`config.mk`:
```
export PLATFORM = asap7
export DESIGN_NAME = mul_acc_unsigned
export DESIGN_NICKNAME = d
export VERILOG_FILES = /design/src/rtl/mul_acc_unsigned.sv
export SDC_FILE = /design/constraint.sdc
export NUM_CORES = 1
export LEC_CHECK = 0
export BUFFER_PORTS_ARGS = -buffer_cell BUFx3_ASAP7_75t_R
export CAP_MARGIN = 20
export CORE_MARGIN = 0.75
export CORE_UTILIZATION = 30
export CORNER = BC
export DETAILED_ROUTE_END_ITERATION = 10
export PLACE_DENSITY = 0.61
export RECOVER_POWER = 25
export SLEW_MARGIN = 20
export SYNTH_ARGS = -nofsm -noshare
export SYNTH_HDL_FRONTEND = slang
export SYNTH_SLANG_ARGS = --single-unit
```
`constraint.sdc`:
```
# times in ps, capacitances in fF
create_clock -name clk -period 330 [get_ports clk]
set_clock_uncertainty 10 [all_clocks]
set_input_delay 33 -clock clk [delete_from_list [all_inputs] [get_ports clk]]
set_output_delay 33 -clock clk [all_outputs]
set_load 1 [all_outputs]
```
`src/rtl/mul_acc_unsigned.sv`:
```
// mul_acc_unsigned: saturating accumulator of unsigned products into framed results with valid/ready output
module mul_acc_unsigned #(
  parameter int WIDTH = 8,
  parameter int ACC_WIDTH = 24,
  parameter int CNT_WIDTH = 8
) (
  input  logic                   clk,
  input  logic                   rst,
  input  logic [2*WIDTH-1:0]     in_prod,
  input  logic                   in_valid,
  input  logic                   in_last,
  output logic                   in_ready,
  input  logic                   clr,
  output logic [ACC_WIDTH-1:0]   out_data,
  output logic [CNT_WIDTH-1:0]   out_cnt,
  output logic                   out_ovf,
  output logic                   out_valid,
  input  logic                   out_ready
);
  typedef enum logic {ACC, DONE} state_t;
  state_t state, state_nx;
  logic [ACC_WIDTH-1:0] acc, acc_nx;
  logic [CNT_WIDTH-1:0] cnt, cnt_nx;
  logic ovf, ovf_nx, accept, take;
  logic [ACC_WIDTH:0] sum;
  assign in_ready = state == ACC;
  assign out_valid = state == DONE;
  assign accept = in_valid & in_ready;
  assign take = accept & ~clr;
  // one extra bit catches the carry out of the accumulator
  assign sum = {1'b0, acc} + {{(ACC_WIDTH + 1 - 2*WIDTH){1'b0}}, in_prod};
  always_comb begin
    ovf_nx = sum[ACC_WIDTH] | ovf;
    acc_nx = ovf_nx ? '1 : sum[ACC_WIDTH-1:0];
    cnt_nx = &cnt ? cnt : cnt + 1'b1;
    state_nx = state;
    if (state == ACC && take && in_last) state_nx = DONE;
    if (state == DONE && out_ready) state_nx = ACC;
  end
  always_ff @(posedge clk) begin
    if (rst) begin
      state <= ACC;
      acc <= '0;
      cnt <= '0;
      ovf <= 1'b0;
      out_data <= '0;
      out_cnt <= '0;
      out_ovf <= 1'b0;
    end else begin
      state <= state_nx;
      if (in_ready && clr) begin
        acc <= '0;
        cnt <= '0;
        ovf <= 1'b0;
      end else if (take && in_last) begin
        out_data <= acc_nx;
        out_cnt <= cnt_nx;
        out_ovf <= ovf_nx;
        acc <= '0;
        cnt <= '0;
        ovf <= 1'b0;
      end else if (take) begin
        acc <= acc_nx;
        cnt <= cnt_nx;
        ovf <= ovf_nx;
      end
    end
  end
endmodule

```
==> results of run 1 <==
## through the flow
stage	total power, W	worst slack, ps	util	cell area, µm²	cells
floorplan	0.000446	18.2	-	61.3	484
global placement	0.000479	11.9	0.339	67.9	628
detailed placement	0.000480	7.15	0.339	67.9	628
CTS	0.000777	19.9	0.353	70.6	648
global route	0.000789	10.5	0.351	70.2	648
finish	0.000769	18.8	0.351	70.2	648
## where the power goes
group | internal [W] | total (W) | switching [W] | leakage [nW]
logic | 0.0000717 | 0.000138 | 0.0000660 | 34.0
clock network | 0.000178 | 0.000303 | 0.000124 | 2.09
registers | 0.000320 | 0.000329 | 0.00000848 | 11.0
## worst min-delay path: cells and delay by family
kind | cells | cell delay (ps)
AO/OA/AOI/OAI | 1 | 15
buffers and inverters | 2 | 21
AND/OR/NAND/NOR | 1 | 5
## flip-flops by register name, summed over array words and instances, names as in the netlist
signal	flops
acc	24
out_data	24
cnt	8
out_cnt	8
out_ovf	1
out_valid	1
ovf	1
## layer usage
metal	routed length, µm	track usage	share of wire
M2	549	0.151	0.42
M3	622	0.131	0.47
M4	102	0.0204	0.077
M5	45	0.0247	0.034
M6	0	0	0
M7	0	0	0
## path summary, 6_finish.rpt
check | from | endpoint | cells past startpoint
worst max register to register | acc[0]$_SDFFE_PP0P_ | acc[2]$_SDFFE_PP0P_ | 11
worst min-delay path | out_ready | out_valid$_SDFFE_PP0P_ | 4
worst min register to register | out_cnt[3]$_SDFFE_PP0P_ | out_cnt[3]$_SDFFE_PP0P_ | 1
worst max-delay path | acc[0]$_SDFFE_PP0P_ | acc[2]$_SDFFE_PP0P_ | 11
## Yosys cell counts, drive strengths merged, types with 2 or more instances
| library cell | count |
|---|---|
| AO22 | 4 |
| AOI21 | 16 |
| AO221 | 11 |
| AND3 | 13 |
| AND2 | 22 |
| BUF | 25 |
| MAJ | 4 |
| OR2 | 10 |
| AO32 | 2 |
| OR4 | 5 |
| XNOR2 | 39 |
| DFFHQN | 67 |
| AOI221 | 5 |
| NAND2 | 28 |
| OAI21 | 14 |
| AOI211 | 4 |
| OA21 | 13 |
| XOR2 | 6 |
| AND4 | 3 |
| NOR2 | 9 |
| OA211 | 44 |
| OR3 | 28 |
| INV | 75 |
| AO21 | 30 |
## area by class of cell
| class | instances | area, µm² | area share |
|---|---|---|---|
| clock buffers | 13 | 2.14 | 0.0305 |
| clock inverters | 3 | 0.248 | 0.00353 |
| inverters | 75 | 3.32 | 0.0474 |
| multi-input cells | 317 | 36.3 | 0.517 |
| flip-flops and latches | 67 | 19.5 | 0.278 |
| well taps | 104 | 3.03 | 0.0432 |
| repair buffers | 69 | 5.61 | 0.0800 |
## what timing repair did
action / 4_1_cts / 5_1_grt
hold endpoints to repair: 8 / 0
gates resized for setup: 0 / 0
hold buffers: 4 / 0
## cell usage in the layout, fill, tap and decap left out, types with 10 or more instances in the layout
cell                  count
AO221x1_ASAP7_75t_R      10
DFFHQNx1_ASAP7_75t_R     67
OA21x2_ASAP7_75t_R       13
OR3x1_ASAP7_75t_R        28
INVx1_ASAP7_75t_R        73
BUFx3_ASAP7_75t_R        40
AOI21x1_ASAP7_75t_R      16
OAI21x1_ASAP7_75t_R      14
AND2x2_ASAP7_75t_R       20
BUFx2_ASAP7_75t_R        29
OA211x2_ASAP7_75t_R      44
XNOR2x2_ASAP7_75t_R      39
OR2x2_ASAP7_75t_R        10
AO21x1_ASAP7_75t_R       30
NAND2x1_ASAP7_75t_R      27
AND3x1_ASAP7_75t_R       12
## logic make-up after synthesis
| logic type | share of synthesized area |
|---|---|
| AO/OA/AOI/OAI | 0.285 |
| AND/OR/NAND/NOR | 0.178 |
| buffers and inverters | 0.0896 |
| flip-flops | 0.319 |
| XOR/XNOR | 0.118 |
| adder cells (fa/ha/maj) | 0.0119 |
==> impl_metrics.env, run 1 <==
export IMPL_status="completed"
export IMPL_synth_top_cells_by_area="DFFHQNx1_ASAP7_75t_R 32%, XNOR2x2_ASAP7_75t_R 10%, OA211x2_ASAP7_75t_R 8.4%"
export IMPL_worst_setup_hold_path_clk_slew_ps=17
export IMPL_timing_fmax_mhz=3210
export IMPL_aggregate_negative_setup_slack_ps=0
export IMPL_tritoncts="done"
export IMPL_yosys_register_bits=67
export IMPL_vdd_drop_max_v=0.00296
export IMPL_data_required_critical_path_ps=362
export IMPL_critPathSlowestCell="DFFHQNx1_ASAP7_75t_R"
export IMPL_drt_first_pass_iters=3
export IMPL_cts_sinks=67
export IMPL_routed_wire_length_per_instance_um=2.04
export IMPL_max_slew_margin_rel=0.599
export IMPL_global_route_usage_total=0.0669
export IMPL_initial_cell_density_of_the_core=0.306
export IMPL_synth_largest_area_cell="DFFHQNx1_ASAP7_75t_R"
export IMPL_slew_violations=0
export IMPL_detail_route_antenna_nets=0
export IMPL_cap_violations=0
export IMPL_whs_ps=4.32
export IMPL_pin_count_of_the_biggest_net_entering_global_routing=27
export IMPL_fill_cells=949
export IMPL_die_area_um2=250
export IMPL_cts_made_buffers=9
export IMPL_critical_path_max_stage_delay_ps=46
export IMPL_syn_nets=507
export IMPL_routabilityCongestion=0.525
export IMPL_post_cts_repair_setup_buffers=0
export IMPL_critical_path_endpoint_type="flop"
export IMPL_number_of_global_route_vias_before_repair=4174
export IMPL_drc=0
export IMPL_timing_critical_path_arrival_ps=343
export IMPL_worstSetupStartpointType="flop"
export IMPL_dieHeight_um=15.8
export IMPL_min_delay_path_class="input port to flop"
export IMPL_layout_worst_path_cycle_share=0.943
export IMPL_clock_tree_htree_level_count=3
export IMPL_timing_critical_path_max_delay_family="compound AO/OA/AOI/OAI gates"
export IMPL_hold_violations=0
export IMPL_wl_mm=1.32
export IMPL_postSynth_topFlopCell="DFFHQNx1_ASAP7_75t_R"
export IMPL_clk_latency_ps=49
export IMPL_setup_viol=0
export IMPL_p_leak_nw=47.1
export IMPL_dr_first_iter_drc_count=101
export IMPL_postSynthCellCount=484
export IMPL_cts_path_max_buffers=2
export IMPL_synth_avg_cell_area_um2=0.127
export IMPL_ys_seq_area_frac=0.319
export IMPL_synth_lib_cells_used_distinct=40
export IMPL_grt_first_pass_wirelength_mm=2.09
export IMPL_worstSetupPathType="flop to flop"
export IMPL_routed_via_density=6.83
export IMPL_vias=4424
export IMPL_timing_worst_slew_pin_value_ps=128
export IMPL_min_period_ps=311
export IMPL_ioPinCount=57
export IMPL_detailed_place_hpwl_um=984
export IMPL_antenna_cells=0
export IMPL_grt_remaining_overflow=0
export IMPL_grt_setup_unrepaired="false"
export IMPL_io_buffer_count=56
export IMPL_synth_async_reset_ratio=0
export IMPL_critPathBufInv=2
export IMPL_synth_area_um2=61.3
export IMPL_root_buffer="BUFx4_ASAP7_75t_R"
export IMPL_synth_top_cell_area_share=0.319
export IMPL_yosysWarnings=1
export IMPL_cellPowerDensity_nw_per_um2=11000
export IMPL_layout_area_overhead_vs_synth_pct=14.5
export IMPL_final_net_count=562
export IMPL_ratio_of_cells_with_drive_above_1_in_the_final_layout=0.426
export IMPL_crit_path_cell_trace="OR2x2, FAx1, MAJx2, MAJx2, AO221x2, AO221x1, AOI21x1, BUFx3, AO21x1, AO221x1, INVx1"
export IMPL_setup_slack_reg_to_reg_ps=19
export IMPL_die_w_um=15.8
export IMPL_placement_rows=52
export IMPL_core_area_um2=200
export IMPL_path_max_fanout=16
(Power assumes the default switching activity.)
==> run 2: changes to the inputs <==
--- a/config.mk
+++ b/config.mk
@@ -11,8 +11,8 @@
 export CORE_UTILIZATION = 30
 export CORNER = BC
 export DETAILED_ROUTE_END_ITERATION = 10
-export PLACE_DENSITY = 0.61
 export RECOVER_POWER = 25
+export SKIP_LAST_GASP = 1
 export SLEW_MARGIN = 20
 export SYNTH_ARGS = -nofsm -noshare
 export SYNTH_HDL_FRONTEND = slang
==> run 2 against run 1 <==
  * Sequential power about the same
  * Setup slack improved by 5.3 ps
  * Global-route usage decreased by 0.18 points
  * Final cell count unchanged
  * Wire length decreased by 2.1%
==> impl_metrics.env, run 2 (synthesis results as in run 1) <==
export IMPL_worstReg2RegStart="acc[0]$_SDFFE_PP0P_"
export IMPL_grt_remaining_overflow=0
export IMPL_critical_path_endpoint_type="flop"
export IMPL_path_max_fanout=12
export IMPL_cts_made_buffers=9
export IMPL_grt_setup_unrepaired="false"
export IMPL_p_leak_nw=46.8
export IMPL_number_of_global_route_vias_before_repair=4228
export IMPL_vdd_drop_max_v=0.00176
export IMPL_dr_first_iter_drc_count=126
export IMPL_detail_route_antenna_nets=0
export IMPL_post_cts_repair_setup_buffers=0
export IMPL_slew_violations=0
export IMPL_core_area_um2=200
export IMPL_final_net_count=562
export IMPL_drc=0
export IMPL_min_period_ps=306
export IMPL_worstSetupPathType="flop to flop"
export IMPL_setup_viol=0
export IMPL_antenna_cells=0
export IMPL_layout_core_utilization=0.349
export IMPL_dp_cells=627
export IMPL_power_frac_comb=0.193
export IMPL_critPathSlowestCell="DFFHQNx1_ASAP7_75t_R"
export IMPL_io_buffer_count=56
export IMPL_most_frequent_standard_cell_in_the_layout_excluding_fill_and_tap_cells="INVx1_ASAP7_75t_R"
export IMPL_whs_ps=3.90
export IMPL_power_share_sequential=0.458
export IMPL_biggestRegsByFlops="acc (24), out_data (24)"
export IMPL_power_switching_w=0.000194
export IMPL_layout_area_overhead_vs_synth_pct=14.0
export IMPL_worstSetupStartpointType="flop"
export IMPL_dieHeight_um=15.8
export IMPL_drt_first_pass_iters=3
export IMPL_global_route_usage_total=0.0651
export IMPL_cts_path_max_buffers=2
export IMPL_grt_first_pass_wirelength_mm=2.05
export IMPL_layout_common_cells="73 x INVx1_ASAP7_75t_R, 67 x DFFHQNx1_ASAP7_75t_R, 44 x OA211x2_ASAP7_75t_R"
export IMPL_layout_worst_path_cycle_share=0.927
export IMPL_power_share_switching=0.270
export IMPL_vias=4447
export IMPL_timing_critical_path_max_delay_family="compound AO/OA/AOI/OAI gates"
export IMPL_root_buffer="BUFx4_ASAP7_75t_R"
export IMPL_routabilityCongestion=0.545
export IMPL_critPathBufInv=2
export IMPL_fin_cells=648
export IMPL_cap_violations=0
export IMPL_placement_rows=52
export IMPL_pin_count_of_the_biggest_net_entering_global_routing=38
export IMPL_critical_path_max_stage_delay_ps=46
export IMPL_die_w_um=15.8
export IMPL_clk_latency_ps=47
export IMPL_timing_fmax_mhz=3270
export IMPL_clock_tree_htree_level_count=3
export IMPL_cts_sinks=67
export IMPL_timing_worst_slew_pin_value_ps=113
export IMPL_die_area_um2=250
export IMPL_timing_critical_path_arrival_ps=336
export IMPL_routed_wire_length_per_instance_um=1.99
export IMPL_crit_path_cell_trace="OR2x2, FAx1, MAJx2, MAJx2, AO221x2, AO221x1, AOI21x1, BUFx3, AO21x1, AO221x1, INVx1"
export IMPL_worst_setup_hold_path_clk_slew_ps=18
export IMPL_status="completed"
export IMPL_tritoncts="done"
export IMPL_routed_via_density=6.86
export IMPL_power_w=0.000719
export IMPL_max_slew_margin_rel=0.648
export IMPL_cellPowerDensity_nw_per_um2=10300
export IMPL_cts_hold_buf=4
export IMPL_initial_cell_density_of_the_core=0.306
export IMPL_post_cts_resized=0
export IMPL_crit_start="acc[0]$_SDFFE_PP0P_"
export IMPL_internal_power_w=0.000525
export IMPL_detailed_place_hpwl_um=963
export IMPL_wl_mm=1.29
export IMPL_min_delay_path_class="input port to flop"
export IMPL_share_clk_of_total_power=0.349
export IMPL_aggregate_negative_setup_slack_ps=0
export IMPL_hold_violations=0
export IMPL_ratio_of_cells_with_drive_above_1_in_the_final_layout=0.426
export IMPL_data_required_critical_path_ps=360
export IMPL_holdCritStartpoint="out_ready"
export IMPL_ioPinCount=57
[run 2: power by group through the flow]
stage | sequential (W) | combinational, W | clock, W
final | 0.000329 | 0.000139 | 0.000251
after global routing | 0.000329 | 0.000146 | 0.000263
after CTS | 0.000329 | 0.000141 | 0.000253
after detailed placement | 0.000340 | 0.000139 | 0
after global placement | 0.000340 | 0.000138 | 0
after floorplan | 0.000339 | 0.000107 | 0
[run 2: worst register-to-register path: cells and delay by family (launching register included)]
family / cells / stage delay, ps
buffers and inverters: 2 / 37
DFF: 1 / 46
and+or+nand+nor: 1 / 24
adders and majority gates: 3 / 66
AOI/OAI and AO/OA: 5 / 118
[run 2: metrics by stage]
step	cell area, µm²	setup WS (ps)
global route	69.9	13.1
CTS	70.1	23.8
detailed placement	67.9	11.4
global placement	67.9	14.9
finish	69.9	24.2
floorplan	61.3	18.2
[run 2: final timing paths]
check | depth (start not counted) | slack [ps] | end
hold / removal | 4 | 4 | out_valid$_SDFFE_PP0P_
setup / recovery | 11 | 24 | acc[2]$_SDFFE_PP0P_
hold reg to reg | 1 | 25 | out_cnt[3]$_SDFFE_PP0P_
setup reg to reg | 11 | 24 | acc[2]$_SDFFE_PP0P_
[run 2: layer usage]
| layer | up-vias | wire length, µm | part of all wire | GRT usage |
|---|---|---|---|---|
| M4 | 49 | 98 | 0.076 | 0.0198 |
| M2 | 2437 | 525 | 0.41 | 0.142 |
| M5 | 0 | 36 | 0.028 | 0.0223 |
| M6 | 0 | 0 | 0 | 0 |
| M1 | 1769 | - | - | - |
| M3 | 192 | 631 | 0.49 | 0.133 |
| M7 | - | 0 | 0 | 0 |
[run 2: area by class of cell]
type | instances | area (µm²)
well taps | 104 | 3.03
flip-flops and latches | 67 | 19.5
clock inverters | 2 | 0.175
inverters | 75 | 3.32
clock buffers | 14 | 1.74
repair buffers | 69 | 5.82
fillers | 972 | 130
multi-input cells | 317 | 36.3
==> run 3: changes to the inputs <==
--- a/config.mk
+++ b/config.mk
@@ -5,6 +5,7 @@
 export SDC_FILE = /design/constraint.sdc
 export NUM_CORES = 1
 export LEC_CHECK = 0
+export ABC_AREA = 1
 export BUFFER_PORTS_ARGS = -buffer_cell BUFx3_ASAP7_75t_R
 export CAP_MARGIN = 20
 export CORE_MARGIN = 0.75
==> run 3 against run 2 <==
  * Synthesized area up 20%
  * First-iteration DRC count down 52%
  * Hold slack better by 0.67 ps
  * Critical path type unchanged
  * Combinational power is 30% higher
  * Utilization fell by 0.73 points
  * Synthesized cell count is 30% higher
  * Clock power grew 15%
  * Largest cell class unchanged
  * Global-route usage shrank 0.21 points
==> impl_metrics.env, run 3 <==
export IMPL_status="completed"
export IMPL_synth_area_um2=73.3
export IMPL_most_frequent_standard_cell_in_the_layout_excluding_fill_and_tap_cells="INVx1_ASAP7_75t_R"
export IMPL_core_area_um2=240
export IMPL_fin_cells=803
export IMPL_slew_violations=0
export IMPL_drt_m2_wl_um=674
export IMPL_yosysWarnings=1
export IMPL_power_w=0.000804
export IMPL_die_area_um2=294
export IMPL_worstSetupPathType="flop to flop"
export IMPL_cts_sinks=67
export IMPL_cts_path_max_buffers=2
export IMPL_worstReg2RegStart="acc[0]$_SDFFE_PP0P_"
export IMPL_layout_common_cells="122 x INVx1_ASAP7_75t_R, 91 x AOI21x1_ASAP7_75t_R, 67 x DFFHQNx1_ASAP7_75t_R"
export IMPL_global_route_usage_total=0.0630
export IMPL_synthXorXnorAreaFrac=0.0817
export IMPL_synth_adder_area_share=0.00278
export IMPL_worst_setup_hold_path_clk_slew_ps=19
export IMPL_vdd_drop_max_v=0.00348
export IMPL_timing_critical_path_arrival_ps=310
export IMPL_layout_core_utilization=0.342
export IMPL_dr_wl_m3_um=695
export IMPL_holdCritStartpoint="rst"
export IMPL_drc=0
export IMPL_setup_viol=0
export IMPL_final_net_count=707
export IMPL_grt_first_pass_wirelength_mm=2.38
export IMPL_wl_mm=1.47
export IMPL_holdPathStages=3
export IMPL_synth_largest_area_cell="DFFHQNx1_ASAP7_75t_R"
export IMPL_worstSetupStartpointType="flop"
export IMPL_critical_path_endpoint_type="flop"
export IMPL_timing_hold_worst_endpoint="out_cnt[0]$_SDFFE_PP0P_"
export IMPL_data_required_critical_path_ps=357
export IMPL_postSynth_topFlopCell="DFFHQNx1_ASAP7_75t_R"
export IMPL_routed_via_density=6.34
export IMPL_post_cts_resized=0
export IMPL_biggestRegsByFlops="acc (24), out_data (24)"
export IMPL_min_delay_path_class="input port to flop"
export IMPL_cap_violations=0
export IMPL_synth_most_common_cell="INVx1_ASAP7_75t_R"
export IMPL_synth_comb_area_leader="compound AO/OA/AOI/OAI gates"
export IMPL_detailed_place_hpwl_mm=1.16
export IMPL_worstRegToRegCells=12
export IMPL_path_max_fanout=15
export IMPL_die_w_um=17.1
export IMPL_min_period_ps=283
export IMPL_dp_cells=785
export IMPL_yosys_area_share_simple=0.239
export IMPL_initial_cell_density_of_the_core=0.305
export IMPL_routed_wire_length_per_instance_um=1.83
export IMPL_aggregate_negative_setup_slack_ps=0
export IMPL_setup_slack_reg_to_reg_ps=47
export IMPL_p_leak_nw=51.2
export IMPL_post_cts_repair_setup_buffers=0
export IMPL_io_buffer_count=56
export IMPL_cellPowerDensity_nw_per_um2=9780
export IMPL_pin_count_of_the_biggest_net_entering_global_routing=34
export IMPL_clk_latency_ps=49
export IMPL_synth_top_cells_by_area="DFFHQNx1_ASAP7_75t_R 27%, AOI21x1_ASAP7_75t_R 14%, NOR2x1_ASAP7_75t_R 7.9%"
export IMPL_max_slew_margin_rel=0.626
export IMPL_cts_hold_buf=2
export IMPL_synth_lib_cells_used_distinct=32
export IMPL_postSynthCellCount=630
export IMPL_placement_rows=57
export IMPL_dr_wl_m4_um=70
export IMPL_yosys_register_bits=67
export IMPL_hold_violations=0
export IMPL_layout_worst_path_cycle_share=0.858
export IMPL_syn_nets=653
export IMPL_critPathSlowestCell="DFFHQNx1_ASAP7_75t_R"
export IMPL_ioPinCount=57
export IMPL_cts_made_buffers=9
export IMPL_detail_route_antenna_nets=0
export IMPL_synth_async_reset_ratio=0
export IMPL_layout_area_overhead_vs_synth_pct=12.0
export IMPL_whs_ps=4.57
export IMPL_netlist_top_cells_count="122 x INVx1_ASAP7_75t_R, 91 x AOI21x1_ASAP7_75t_R, 67 x DFFHQNx1_ASAP7_75t_R"
export IMPL_antenna_cells=0
export IMPL_synth_top_cell_area_share=0.266
export IMPL_timing_worst_slew_pin_value_ps=120
export IMPL_synth_avg_cell_area_um2=0.116
export IMPL_drt_first_pass_iters=3
export IMPL_number_of_global_route_vias_before_repair=4911
export IMPL_ys_seq_area_frac=0.266
export IMPL_grt_remaining_overflow=0
export IMPL_dieHeight_um=17.1
export IMPL_crit_path_cell_trace="INVx1, NAND2x1, FAx1, INVx1, NOR3x2, NOR2x2, OAI21x1, AOI21x1, OAI21x1, BUFx3, NOR2x2, AOI21x1"
export IMPL_clock_tree_htree_level_count=3
export IMPL_synth_compound_area_frac=0.305
export IMPL_tritoncts="done"
export IMPL_ratio_of_cells_with_drive_above_1_in_the_final_layout=0.229
export IMPL_timing_fmax_mhz=3530
export IMPL_critical_path_max_stage_delay_ps=48
export IMPL_routabilityCongestion=0.557
export IMPL_root_buffer="BUFx4_ASAP7_75t_R"
export IMPL_grt_setup_unrepaired="false"
export IMPL_vias=5093
export IMPL_dr_first_iter_drc_count=60
export IMPL_timing_rr_end="out_data[14]$_SDFFE_PP0P_"
run 3: final cells by class:
cell class	count	area, µm²
clock inverter	5	0.467
fill	1179	158
tap	114	3.32
timing repair buffer	65	5.35
inverter	126	5.57
multi-input combinational	415	46.1
sequential	67	19.5
clock buffer	11	1.79
run 3: worst max path at each step:
stage                   startpoint                        end  cells past startpoint
2_1_floorplan  acc[0]$_SDFFE_PP0P_  out_data[22]$_SDFFE_PP0P_                     12
3_3_place_gp   acc[0]$_SDFFE_PP0P_       acc[17]$_SDFFE_PP0P_                     12
3_5_place_dp   acc[0]$_SDFFE_PP0P_  out_data[17]$_SDFFE_PP0P_                     12
4_1_cts        acc[0]$_SDFFE_PP0P_  out_data[17]$_SDFFE_PP0P_                     12
5_1_grt        acc[0]$_SDFFE_PP0P_       acc[17]$_SDFFE_PP0P_                     12
6_report       acc[0]$_SDFFE_PP0P_  out_data[14]$_SDFFE_PP0P_                     12
run 3: kinds of logic (layout without fill, tap and decap cells):
group	count (synthesis)	in the layout
xor+xnor	37	37
simple gates	175	175
compound gates	202	202
fa+ha+maj	1	1
buf+inv	148	207
flops	67	67
run 3: worst max-delay path, delay by kind of cell, from the launching register on:
family	cells	cell delay, ps
AOI/OAI and AO/OA	4	54
adders and majority gates	1	24
buffers and inverters	3	69
and+or+nand+nor	4	57
DFF	1	48
run 3: power breakdown:
group          switching (W)  internal [W]
sequential         0.0000128      0.000321
combinational       0.000107     0.0000743
clock               0.000132      0.000156
total               0.000252      0.000552
run 3: through the flow:
step	worst slack [ps]	instance area (µm²)
finish	46.9	82.2
global route	31.6	82.2
CTS	49.5	82.5
detailed placement	51.3	80.1
global placement	55.3	80.1
floorplan	59.2	73.3
run 3: per-layer routing:
layer,vias up,global-route usage,share of wire
M2,2800,0.154,0.46
M7,-,0,0
M4,42,0.0163,0.048
M1,2094,-,-
M3,157,0.122,0.47
M6,0,0,0
M5,0,0.0146,0.021
